<file path="config.mk">
export PLATFORM = ihp-sg13g2
export DESIGN_NAME = read_queue
export DESIGN_NICKNAME = d
export VERILOG_FILES = /design/src/rtl/read_queue.sv
export SDC_FILE = /design/constraint.sdc
export NUM_CORES = 1
export LEC_CHECK = 0
export BUFFER_PORTS_ARGS = -buffer_cell sg13g2_buf_4
export CAP_MARGIN = 15
export CORE_ASPECT_RATIO = 1.25
export CORE_MARGIN = 20
export CORE_UTILIZATION = 55
export DETAILED_ROUTE_END_ITERATION = 10
export PLACE_DENSITY = 0.85
export SYNTH_ARGS = -nofsm -noshare
export SYNTH_HDL_FRONTEND = slang
export SYNTH_SLANG_ARGS = --single-unit
export TNS_END_PERCENT = 20
</file>
<file path="constraint.sdc">
create_clock -name clk -period 1.6 [get_ports clk]
set_clock_uncertainty 0.2 [all_clocks]
set_input_delay 0.08 -clock clk [delete_from_list [all_inputs] [get_ports clk]]
set_output_delay 0.08 -clock clk [all_outputs]
set_load 0.02 [all_outputs]
</file>
<file path="src/rtl/read_queue.sv">
// Narrow-to-wide read queue: packs RATIO little-endian IN_WIDTH words into one OUT_WIDTH word.
// Optional partial-word flush is enabled by defining READ_QUEUE_FLUSH_EN.
module read_queue #(
  parameter int IN_WIDTH  = 32,
  parameter int OUT_WIDTH = 128,
  localparam int RATIO = OUT_WIDTH / IN_WIDTH,
  localparam int CW    = (RATIO > 1) ? $clog2(RATIO) : 1
) (
  input  logic                 clk,
  input  logic                 ap_rst_n,
  input  logic [IN_WIDTH-1:0]  din,
  input  logic                 vld_in,
  output logic                 rdy_upward,
  output logic [OUT_WIDTH-1:0] dout,
  output logic                 vld_out,
  input  logic                 rdy_downward,
  input  logic                 ap_start,
`ifdef READ_QUEUE_FLUSH_EN
  input  logic                 flush,
`endif
  output logic [CW-1:0]        dbg_cnt
);

  if (((OUT_WIDTH % IN_WIDTH) != 0) || (RATIO < 2)) begin : g_cfg_error
    $error("read_queue: OUT_WIDTH must be an integer multiple (>= 2) of IN_WIDTH");
  end

  localparam logic [CW-1:0] LAST = CW'(RATIO - 1);

  // Handshake: a transfer happens on a rising edge where valid and ready are
  // both high; ready never depends on valid from the same side.
  logic [CW-1:0]        cnt;
  logic [OUT_WIDTH-1:0] asm_q;
  logic [OUT_WIDTH-1:0] din_shifted;
  logic [OUT_WIDTH-1:0] asm_next;
  logic                 last;
  logic                 in_xfer;
  logic                 out_xfer;
  logic                 slot_free;
  logic                 complete;
  logic                 flush_fire;
  logic                 emit;

  assign last       = (cnt == LAST);
  assign rdy_upward = ap_rst_n && ap_start && !(last && vld_out && !rdy_downward);
  assign in_xfer    = vld_in && rdy_upward;
  assign out_xfer   = vld_out && rdy_downward;
  assign slot_free  = !vld_out || rdy_downward;
  assign complete   = in_xfer && last;
  assign dbg_cnt    = cnt;

  assign din_shifted = {{(OUT_WIDTH-IN_WIDTH){1'b0}}, din} << (int'(cnt) * IN_WIDTH);

  // The assembly register is cleared on every emit, so unfilled slots are
  // always zero and the top slot is empty when the final word arrives.
  always_comb begin
    asm_next = asm_q;
    if (in_xfer) asm_next = asm_q | din_shifted;
  end

`ifdef READ_QUEUE_FLUSH_EN
  assign flush_fire = flush && !complete && slot_free && ((cnt != '0) || in_xfer);
`else
  assign flush_fire = 1'b0;
`endif

  assign emit = complete || flush_fire;

  always_ff @(posedge clk or negedge ap_rst_n) begin
    if (!ap_rst_n) begin
      cnt     <= '0;
      asm_q   <= '0;
      dout    <= '0;
      vld_out <= 1'b0;
    end else if (emit) begin
      dout    <= asm_next;
      vld_out <= 1'b1;
      cnt     <= '0;
      asm_q   <= '0;
    end else begin
      if (in_xfer) begin
        asm_q <= asm_next;
        cnt   <= cnt + CW'(1);
      end
      if (out_xfer) vld_out <= 1'b0;
    end
  end

endmodule

</file>
==> impl_metrics.prom, run 1 <==
# TYPE chip_impl_metric gauge
chip_impl_info{name="outcome",value="finished, final reports clean"} 1
chip_impl_info{name="cts_tree",value="built"} 1
chip_impl_metric{name="drv_fanout",unit=""} 0
chip_impl_metric{name="initialDrtViolationCount",unit=""} 486
chip_impl_metric{name="port_buffers",unit=""} 168
chip_impl_metric{name="finalInstanceArea",unit="um2"} 24600
chip_impl_metric{name="synth_xor_xnor_area_share",unit="%"} 0
chip_impl_metric{name="rows",unit=""} 54
chip_impl_metric{name="drive_gt1_share",unit="%"} 21.4
chip_impl_metric{name="overflow",unit=""} 0
chip_impl_metric{name="area_fraction_in_compound_gates_after_synthesis",unit="%"} 4.67
chip_impl_metric{name="total_leakage_power",unit="nW"} 844
chip_impl_metric{name="postPlaceCellArea",unit="um2"} 22000
chip_impl_metric{name="hold_viol",unit=""} 0
chip_impl_info{name="synth_area_leader_cell",value="dfrbpq_1"} 1
chip_impl_metric{name="synthesis.area",unit="um2"} 19300
chip_impl_metric{name="worst_ep_arrival_time",unit="ns"} 1.47
chip_impl_metric{name="use_metal2",unit="%"} 26.6
chip_impl_metric{name="nets_in_the_synthesized_netlist",unit=""} 852
chip_impl_metric{name="core_area",unit="um2"} 34100
chip_impl_metric{name="yosys.area_share.simple",unit="%"} 9.94
chip_impl_metric{name="fin_tns_setup",unit="ns"} 0
chip_impl_metric{name="power-per-cell-area",unit="nW/um2"} 1010
chip_impl_metric{name="worstPathMaxFanout",unit=""} 7
chip_impl_metric{name="num-nets-final",unit=""} 1195
chip_impl_metric{name="vias",unit=""} 7343
chip_impl_info{name="synth_comb_area_leader",value="multiplexers"} 1
chip_impl_metric{name="sequential_to_total_area_share_from_yosys_stat",unit="%"} 65.7
chip_impl_metric{name="register_area",unit="um2"} 12700
chip_impl_metric{name="final_gp_congestion",unit=""} 0.515
chip_impl_info{name="hold_path_class",value="input port to flop"} 1
chip_impl_info{name="timing.critical_path.to_type",value="flop"} 1
chip_impl_info{name="crit_type",value="flop to flop"} 1
chip_impl_metric{name="route.detailed.vias_per_inst",unit=""} 6.31
chip_impl_metric{name="die_w",unit="um"} 208
chip_impl_metric{name="metal4_usage",unit="%"} 0.154
chip_impl_metric{name="grtUsagemetal3",unit="%"} 13.2
chip_impl_info{name="synthMostInstantiatedCell",value="dfrbpq_1"} 1
chip_impl_metric{name="ir_worst_vdd",unit="mV"} 12.9
chip_impl_info{name="grt_busiest_layer",value="Metal2"} 1
chip_impl_metric{name="taps",unit=""} 0
chip_impl_metric{name="avg_inst_size_synth",unit="um2"} 23.7
chip_impl_metric{name="synth.mux.area_fraction",unit="%"} 12.0
chip_impl_metric{name="antenna_found_initial",unit=""} 0
chip_impl_metric{name="postCtsSetupBuffers",unit=""} 0
chip_impl_metric{name="cts_htree_levels",unit=""} 3
chip_impl_metric{name="area_delta_synth_final",unit="%"} 27.6
chip_impl_info{name="timing.critical_path.from_type",value="flop"} 1
chip_impl_info{name="ys_dominant_reg_cell",value="dfrbpq_1"} 1
chip_impl_info{name="most_instantiated_cells_after_synthesis",value="dfrbpq_1 (259), mux2_1 (128), inv_1 (66)"} 1
chip_impl_metric{name="finalSetupViolCount",unit=""} 0
chip_impl_metric{name="worst-slew-pin-transition",unit="ns"} 0.253
chip_impl_metric{name="filler_cells",unit=""} 1252
chip_impl_metric{name="total_iterations_of_the_first_detailed_routing_run",unit=""} 4
chip_impl_metric{name="die_height",unit="um"} 249
chip_impl_metric{name="max_slew_margin",unit="%"} 89.9
chip_impl_metric{name="grt_max_degree",unit=""} 9
chip_impl_metric{name="insertedDiodeCount",unit=""} 0
chip_impl_metric{name="post-route-drc-count",unit=""} 0
chip_impl_metric{name="synth_cell_type_count",unit=""} 20
chip_impl_metric{name="synth-seq-cells",unit=""} 259
chip_impl_metric{name="design.portCount",unit=""} 169
chip_impl_metric{name="clock_latency",unit="ns"} 0.30
chip_impl_metric{name="globalRouteTotalUtil",unit="%"} 9.62
chip_impl_metric{name="area_used_by_multi_input_combinational_logic",unit="um2"} 5140
chip_impl_metric{name="timing.max_cap.violations",unit=""} 0
chip_impl_info{name="grt_setup_unrepaired",value="false"} 1
chip_impl_metric{name="tritoncts.num_buffers",unit=""} 42
chip_impl_metric{name="yosysWarnings",unit=""} 1
chip_impl_metric{name="clock_path_buffers",unit=""} 3
chip_impl_metric{name="synthDominantCellAreaShare",unit="%"} 65.7
chip_impl_metric{name="wire_length_reported_by_the_detailed_router",unit="mm"} 37.3
chip_impl_metric{name="fp.dieArea",unit="um2"} 51800
chip_impl_metric{name="fraction_of_the_cycle_the_final_worst_path_needs",unit="%"} 93.8
chip_impl_metric{name="clkSlewWorstSetupHoldPaths",unit="ns"} 0.03
chip_impl_info{name="synth_top_cells_by_area",value="dfrbpq_1 (66%), mux2_1 (12%), nand4_1 (3.6%)"} 1
chip_impl_metric{name="wl_per_cell",unit="um"} 32.1
chip_impl_metric{name="start_util",unit="%"} 56.6
chip_impl_metric{name="syn-instance-count",unit=""} 815
chip_impl_info{name="root_buffer",value="buf_8"} 1
chip_impl_metric{name="power.total",unit="mW"} 24.9
chip_impl_metric{name="antenna_violating_nets_post_route",unit=""} 0
chip_impl_metric{name="cp_data_required_time",unit="ns"} 1.57
chip_impl_metric{name="fmax",unit="GHz"} 0.666
chip_impl_metric{name="post-route-min-period",unit="ns"} 1.50
chip_impl_metric{name="wire_length_of_the_first_global_routing_pass",unit="mm"} 57.0
chip_impl_metric{name="first_global_vias",unit=""} 7597
chip_impl_metric{name="clkSinkCount",unit=""} 259
chip_impl_metric{name="slew_violations",unit=""} 0
chip_impl_metric{name="place_hpwl",unit="mm"} 26.9
-- per-stage QoR --
step	hold WS (ns)	worst slack [ns]	util, %	std cells
2_1_floorplan	-0.0230	0.236	-	815
3_3_place_gp	0.0609	0.194	64.5	1079
3_5_place_dp	0.0631	0.133	64.5	1079
4_1_cts	0.0301	0.0576	72.3	1164
5_1_grt	0.0448	0.0130	72.3	1164
6_report	0.0558	0.0994	72.3	1164
-- routing by layer --
layer	routed length, um	vias up
Metal1	-	3683
Metal4	1470	0
Metal3	14900	228
Metal5	0	-
Metal2	21000	3432
-- state kept, by name (all words and copies together), names as in the netlist --
| register | count |
|---|---|
| dout | 128 |
| vld_out | 1 |
| asm_q | 128 |
| dbg_cnt | 2 |
-- cell usage in the layout (no fill, tap or decap), drive strengths merged --
cell and count:
inv 66, dlygate4sd3 35, mux2 128, dfrbpq 259, nand4 64, and2 33
or2 32, and4 1, a21oi 34, and3 2, nand2b 1, nor2b 34
a21o 1, buf 373, nor2 33, o21ai 64, nand3 4
-- power by group --
part           total (mW)  switching (mW)  internal, mW
Sequential           13.6            1.09          12.5
Clock                6.03            1.91          4.12
Combinational        5.32            2.52          2.80
Total                24.9            5.53          19.4
-- cell families (layout without fill, tap and decap cells) --
kind of cell / count (synthesis) / after routing
multiplexers: 128 / 128
flip-flops: 259 / 259
buffers and inverters: 125 / 474
AND/OR/NAND/NOR: 204 / 204
AO/OA/AOI/OAI: 99 / 99
-- final timing paths --
check                                start    endpoint  slack [ns]  cells after the start
worst max-delay path            dbg_cnt[0]   dout[105]         0.1                      5
worst min-delay path              ap_rst_n   asm_q[59]        0.06                      5
worst max register to register  dbg_cnt[0]   dout[105]         0.1                      5
worst min register to register  asm_q[126]  asm_q[126]        0.07                      1
max in group asynchronous         ap_rst_n  asm_q[102]        0.48                      5
min in group asynchronous         ap_rst_n  dbg_cnt[0]        0.09                      3
-- layout make-up --
cell class,count,area share (%)
Inverter,66,1.46
Timing Repair Buffer,358,17.8
Clock buffer,50,8.41
Sequential cell,259,51.5
Multi-Input combinational cell,431,20.9
-- critical path, cell delays in order, from the launching register on --
cell and delay, ns:
dfrbpq_1 0.23, and4_1 0.20, and3_1 0.26, buf_8 0.14, buf_2 0.14, mux2_1 0.20
-- timing repair --
| action | in CTS | in global routing |
|---|---|---|
| resized for setup | 0 | 1 |
| hold endpoints to repair | 130 | 0 |
| hold buffers | 35 | 0 |
| setup endpoints to repair | 0 | 1 |
(Power assumes the default switching activity.)
==> inputs of run 2 (changes only) <==
CTS_BUF_LIST = sg13g2_buf_16   (was not set)
==> run 2 against run 1 <==
Count of clock-buffer cells in the layout is the same. Highest routed layer unchanged. Combinational power is essentially flat. Sequential power about the same. Via count decreased by 0.87%. Cell count unchanged. Hold slack improved by 0.011 ns. Die area unchanged. Wire length grew 0.93%. Clock power is 7.8% higher. Maximum frequency down 1.7%. Critical path depth up 2. Register-to-register slack about the same.
==> impl_metrics.prom, run 2 (synthesized netlist as in run 1, its figures left out) <==
# TYPE chip_impl_metric gauge
chip_impl_info{name="outcome",value="finished, final reports clean"} 1
chip_impl_metric{name="design.portCount",unit=""} 169
chip_impl_metric{name="taps",unit=""} 0
chip_impl_metric{name="drt-metal2-wl",unit="mm"} 21.6
chip_impl_info{name="top_layer",value="Metal4"} 1
chip_impl_metric{name="fin_util",unit="%"} 72.9
chip_impl_info{name="hold_path_class",value="flop to flop"} 1
chip_impl_metric{name="seqPwrFrac",unit="%"} 53.5
chip_impl_metric{name="start_util",unit="%"} 56.6
chip_impl_metric{name="timing.max_cap.violations",unit=""} 0
chip_impl_metric{name="overflow",unit=""} 0
chip_impl_metric{name="share_comb_of_total_power",unit="%"} 21.0
chip_impl_metric{name="initialDrtViolationCount",unit=""} 426
chip_impl_metric{name="clkSlewWorstSetupHoldPaths",unit="ns"} 0.02
chip_impl_metric{name="total_iterations_of_the_first_detailed_routing_run",unit=""} 4
chip_impl_info{name="final_cell_mix",value="dfrbpq_1 (259), buf_4 (177), mux2_1 (128)"} 1
chip_impl_metric{name="globalRouteTotalUtil",unit="%"} 9.72
chip_impl_metric{name="slowest_delay",unit="ns"} 0.36
chip_impl_metric{name="post-route-min-period",unit="ns"} 1.53
chip_impl_metric{name="ir_worst_vdd",unit="mV"} 15.0
chip_impl_metric{name="place_hpwl",unit="mm"} 26.9
chip_impl_metric{name="wl_metal4",unit="mm"} 1.17
chip_impl_metric{name="routed-wl-metal3",unit="mm"} 14.9
chip_impl_metric{name="antenna_found_initial",unit=""} 0
chip_impl_info{name="cts_tree",value="built"} 1
chip_impl_metric{name="postPlaceCellArea",unit="um2"} 22000
chip_impl_metric{name="fp.dieArea",unit="um2"} 51800
chip_impl_metric{name="power-per-cell-area",unit="nW/um2"} 1020
chip_impl_metric{name="area_used_by_multi_input_combinational_logic",unit="um2"} 5140
chip_impl_metric{name="final_gp_congestion",unit=""} 0.515
chip_impl_metric{name="core_area",unit="um2"} 34100
chip_impl_metric{name="cts_htree_levels",unit=""} 3
chip_impl_info{name="timing.critical_path.max_delay_family",value="buffers and inverters"} 1
chip_impl_info{name="grt_setup_unrepaired",value="false"} 1
chip_impl_metric{name="postCtsSetupBuffers",unit=""} 0
chip_impl_metric{name="drive_gt1_share",unit="%"} 21.3
chip_impl_metric{name="register_area",unit="um2"} 12700
chip_impl_metric{name="fmax",unit="GHz"} 0.655
chip_impl_metric{name="area_delta_synth_final",unit="%"} 28.6
chip_impl_metric{name="p_sw_share",unit="%"} 22.0
chip_impl_metric{name="finalSetupViolCount",unit=""} 0
chip_impl_metric{name="post-route-drc-count",unit=""} 0
chip_impl_metric{name="antenna_violating_nets_post_route",unit=""} 0
chip_impl_metric{name="fraction_of_the_cycle_the_final_worst_path_needs",unit="%"} 95.5
chip_impl_metric{name="worst-slew-pin-transition",unit="ns"} 0.269
chip_impl_metric{name="insertedDiodeCount",unit=""} 0
chip_impl_metric{name="hold_viol",unit=""} 0
chip_impl_metric{name="clkSinkCount",unit=""} 259
chip_impl_metric{name="total_leakage_power",unit="nW"} 838
chip_impl_info{name="mostFrequentLayoutCell",value="dfrbpq_1"} 1
chip_impl_metric{name="tritoncts.num_buffers",unit=""} 42
chip_impl_metric{name="wire_length_of_the_first_global_routing_pass",unit="mm"} 57.5
chip_impl_metric{name="power.net_switching",unit="mW"} 5.60
chip_impl_info{name="root_buffer",value="buf_16"} 1
chip_impl_metric{name="route.detailed.vias_per_inst",unit=""} 6.25
chip_impl_metric{name="num-nets-final",unit=""} 1195
chip_impl_metric{name="clock_latency",unit="ns"} 0.26
chip_impl_metric{name="worst_ep_arrival_time",unit="ns"} 1.46
chip_impl_metric{name="p_clk_share",unit="%"} 25.6
chip_impl_info{name="crit_type",value="input port to flop"} 1
chip_impl_metric{name="max_slew_margin",unit="%"} 89.3
chip_impl_metric{name="vias",unit=""} 7279
chip_impl_metric{name="wire_length_reported_by_the_detailed_router",unit="mm"} 37.7
chip_impl_metric{name="rows",unit=""} 54
chip_impl_metric{name="clock_path_buffers",unit=""} 3
chip_impl_metric{name="port_buffers",unit=""} 168
chip_impl_metric{name="internal_power",unit="mW"} 19.8
chip_impl_metric{name="filler_cells",unit=""} 1237
chip_impl_info{name="slowest_stage",value="dlygate4sd3_1"} 1
chip_impl_metric{name="cp_data_required_time",unit="ns"} 1.53
chip_impl_metric{name="die_height",unit="um"} 249
chip_impl_metric{name="first_global_vias",unit=""} 7712
chip_impl_metric{name="grt_max_degree",unit=""} 9
chip_impl_metric{name="die_w",unit="um"} 208
chip_impl_info{name="timing.critical_path.to_type",value="flop"} 1
chip_impl_metric{name="worst-path-buf-inv",unit=""} 4
chip_impl_metric{name="finalInstanceArea",unit="um2"} 24800
chip_impl_metric{name="drv_fanout",unit=""} 0
chip_impl_metric{name="slew_violations",unit=""} 0
chip_impl_info{name="critical_path.cell_chain",value="dlygate4sd3_1 > buf_4 > and4_1 > and3_1 > buf_8 > buf_2 > mux2_1"} 1
chip_impl_metric{name="worstPathMaxFanout",unit=""} 7
chip_impl_metric{name="fin_tns_setup",unit="ns"} 0
chip_impl_metric{name="wl_per_cell",unit="um"} 32.4
chip_impl_info{name="timing.critical_path.from_type",value="input port"} 1
run 2: through the flow:
stage	cells	power (mW)	hold slack, ns	setup slack [ns]
6_report	1164	25.4	0.0667	0.0727
5_1_grt	1164	26.3	0.0781	0.0115
4_1_cts	1164	25.5	0.0678	0.0979
3_5_place_dp	1079	18.9	0.0631	0.133
3_3_place_gp	1079	18.7	0.0609	0.194
2_1_floorplan	815	16.0	-0.0230	0.236
run 2: worst reg2reg max path: cells and delay by family (launching register included):
kind	cells	stage delay, ns
AND/OR/NAND/NOR	2	0.47
buffers and inverters	2	0.28
flip-flops	1	0.23
multiplexers	1	0.20
run 2: layout make-up:
type	count	area share, %
clock buffers	50	9.13
inverters	66	1.45
multi-input cells	431	20.7
flip-flops and latches	259	51.1
repair buffers	358	17.6
run 2: repair_timing:
item,in CTS,in global routing
resized for setup,0,0
hold endpoints to repair,130,0
hold buffers,35,0
run 2: power groups by stage:
stage | logic (mW) | clock network [mW] | registers [mW]
2_1_floorplan | 1.89 | 0 | 14.1
5_1_grt | 5.74 | 6.76 | 13.8
6_report | 5.33 | 6.50 | 13.6
4_1_cts | 5.39 | 6.53 | 13.6
3_5_place_dp | 5.25 | 0 | 13.6
3_3_place_gp | 5.10 | 0 | 13.6
run 2: worst paths after layout:
kind | slack, ns | cells past startpoint | start | end
max in group asynchronous | 0.44 | 5 | ap_rst_n | dout[102]
max reg2reg | 0.11 | 5 | dbg_cnt[0] | dout[99]
min | 0.07 | 1 | asm_q[126] | asm_q[126]
min reg2reg | 0.07 | 1 | asm_q[126] | asm_q[126]
min in group asynchronous | 0.12 | 3 | ap_rst_n | dbg_cnt[0]
max | 0.07 | 7 | vld_in | dout[99]
run 2: metal layers:
| layer | up-vias | global-route usage (%) |
|---|---|---|
| Metal1 | 3685 | - |
| Metal2 | 3411 | 26.7 |
| Metal3 | 183 | 13.2 |
| Metal4 | 0 | 0.376 |
| Metal5 | - | 0 |
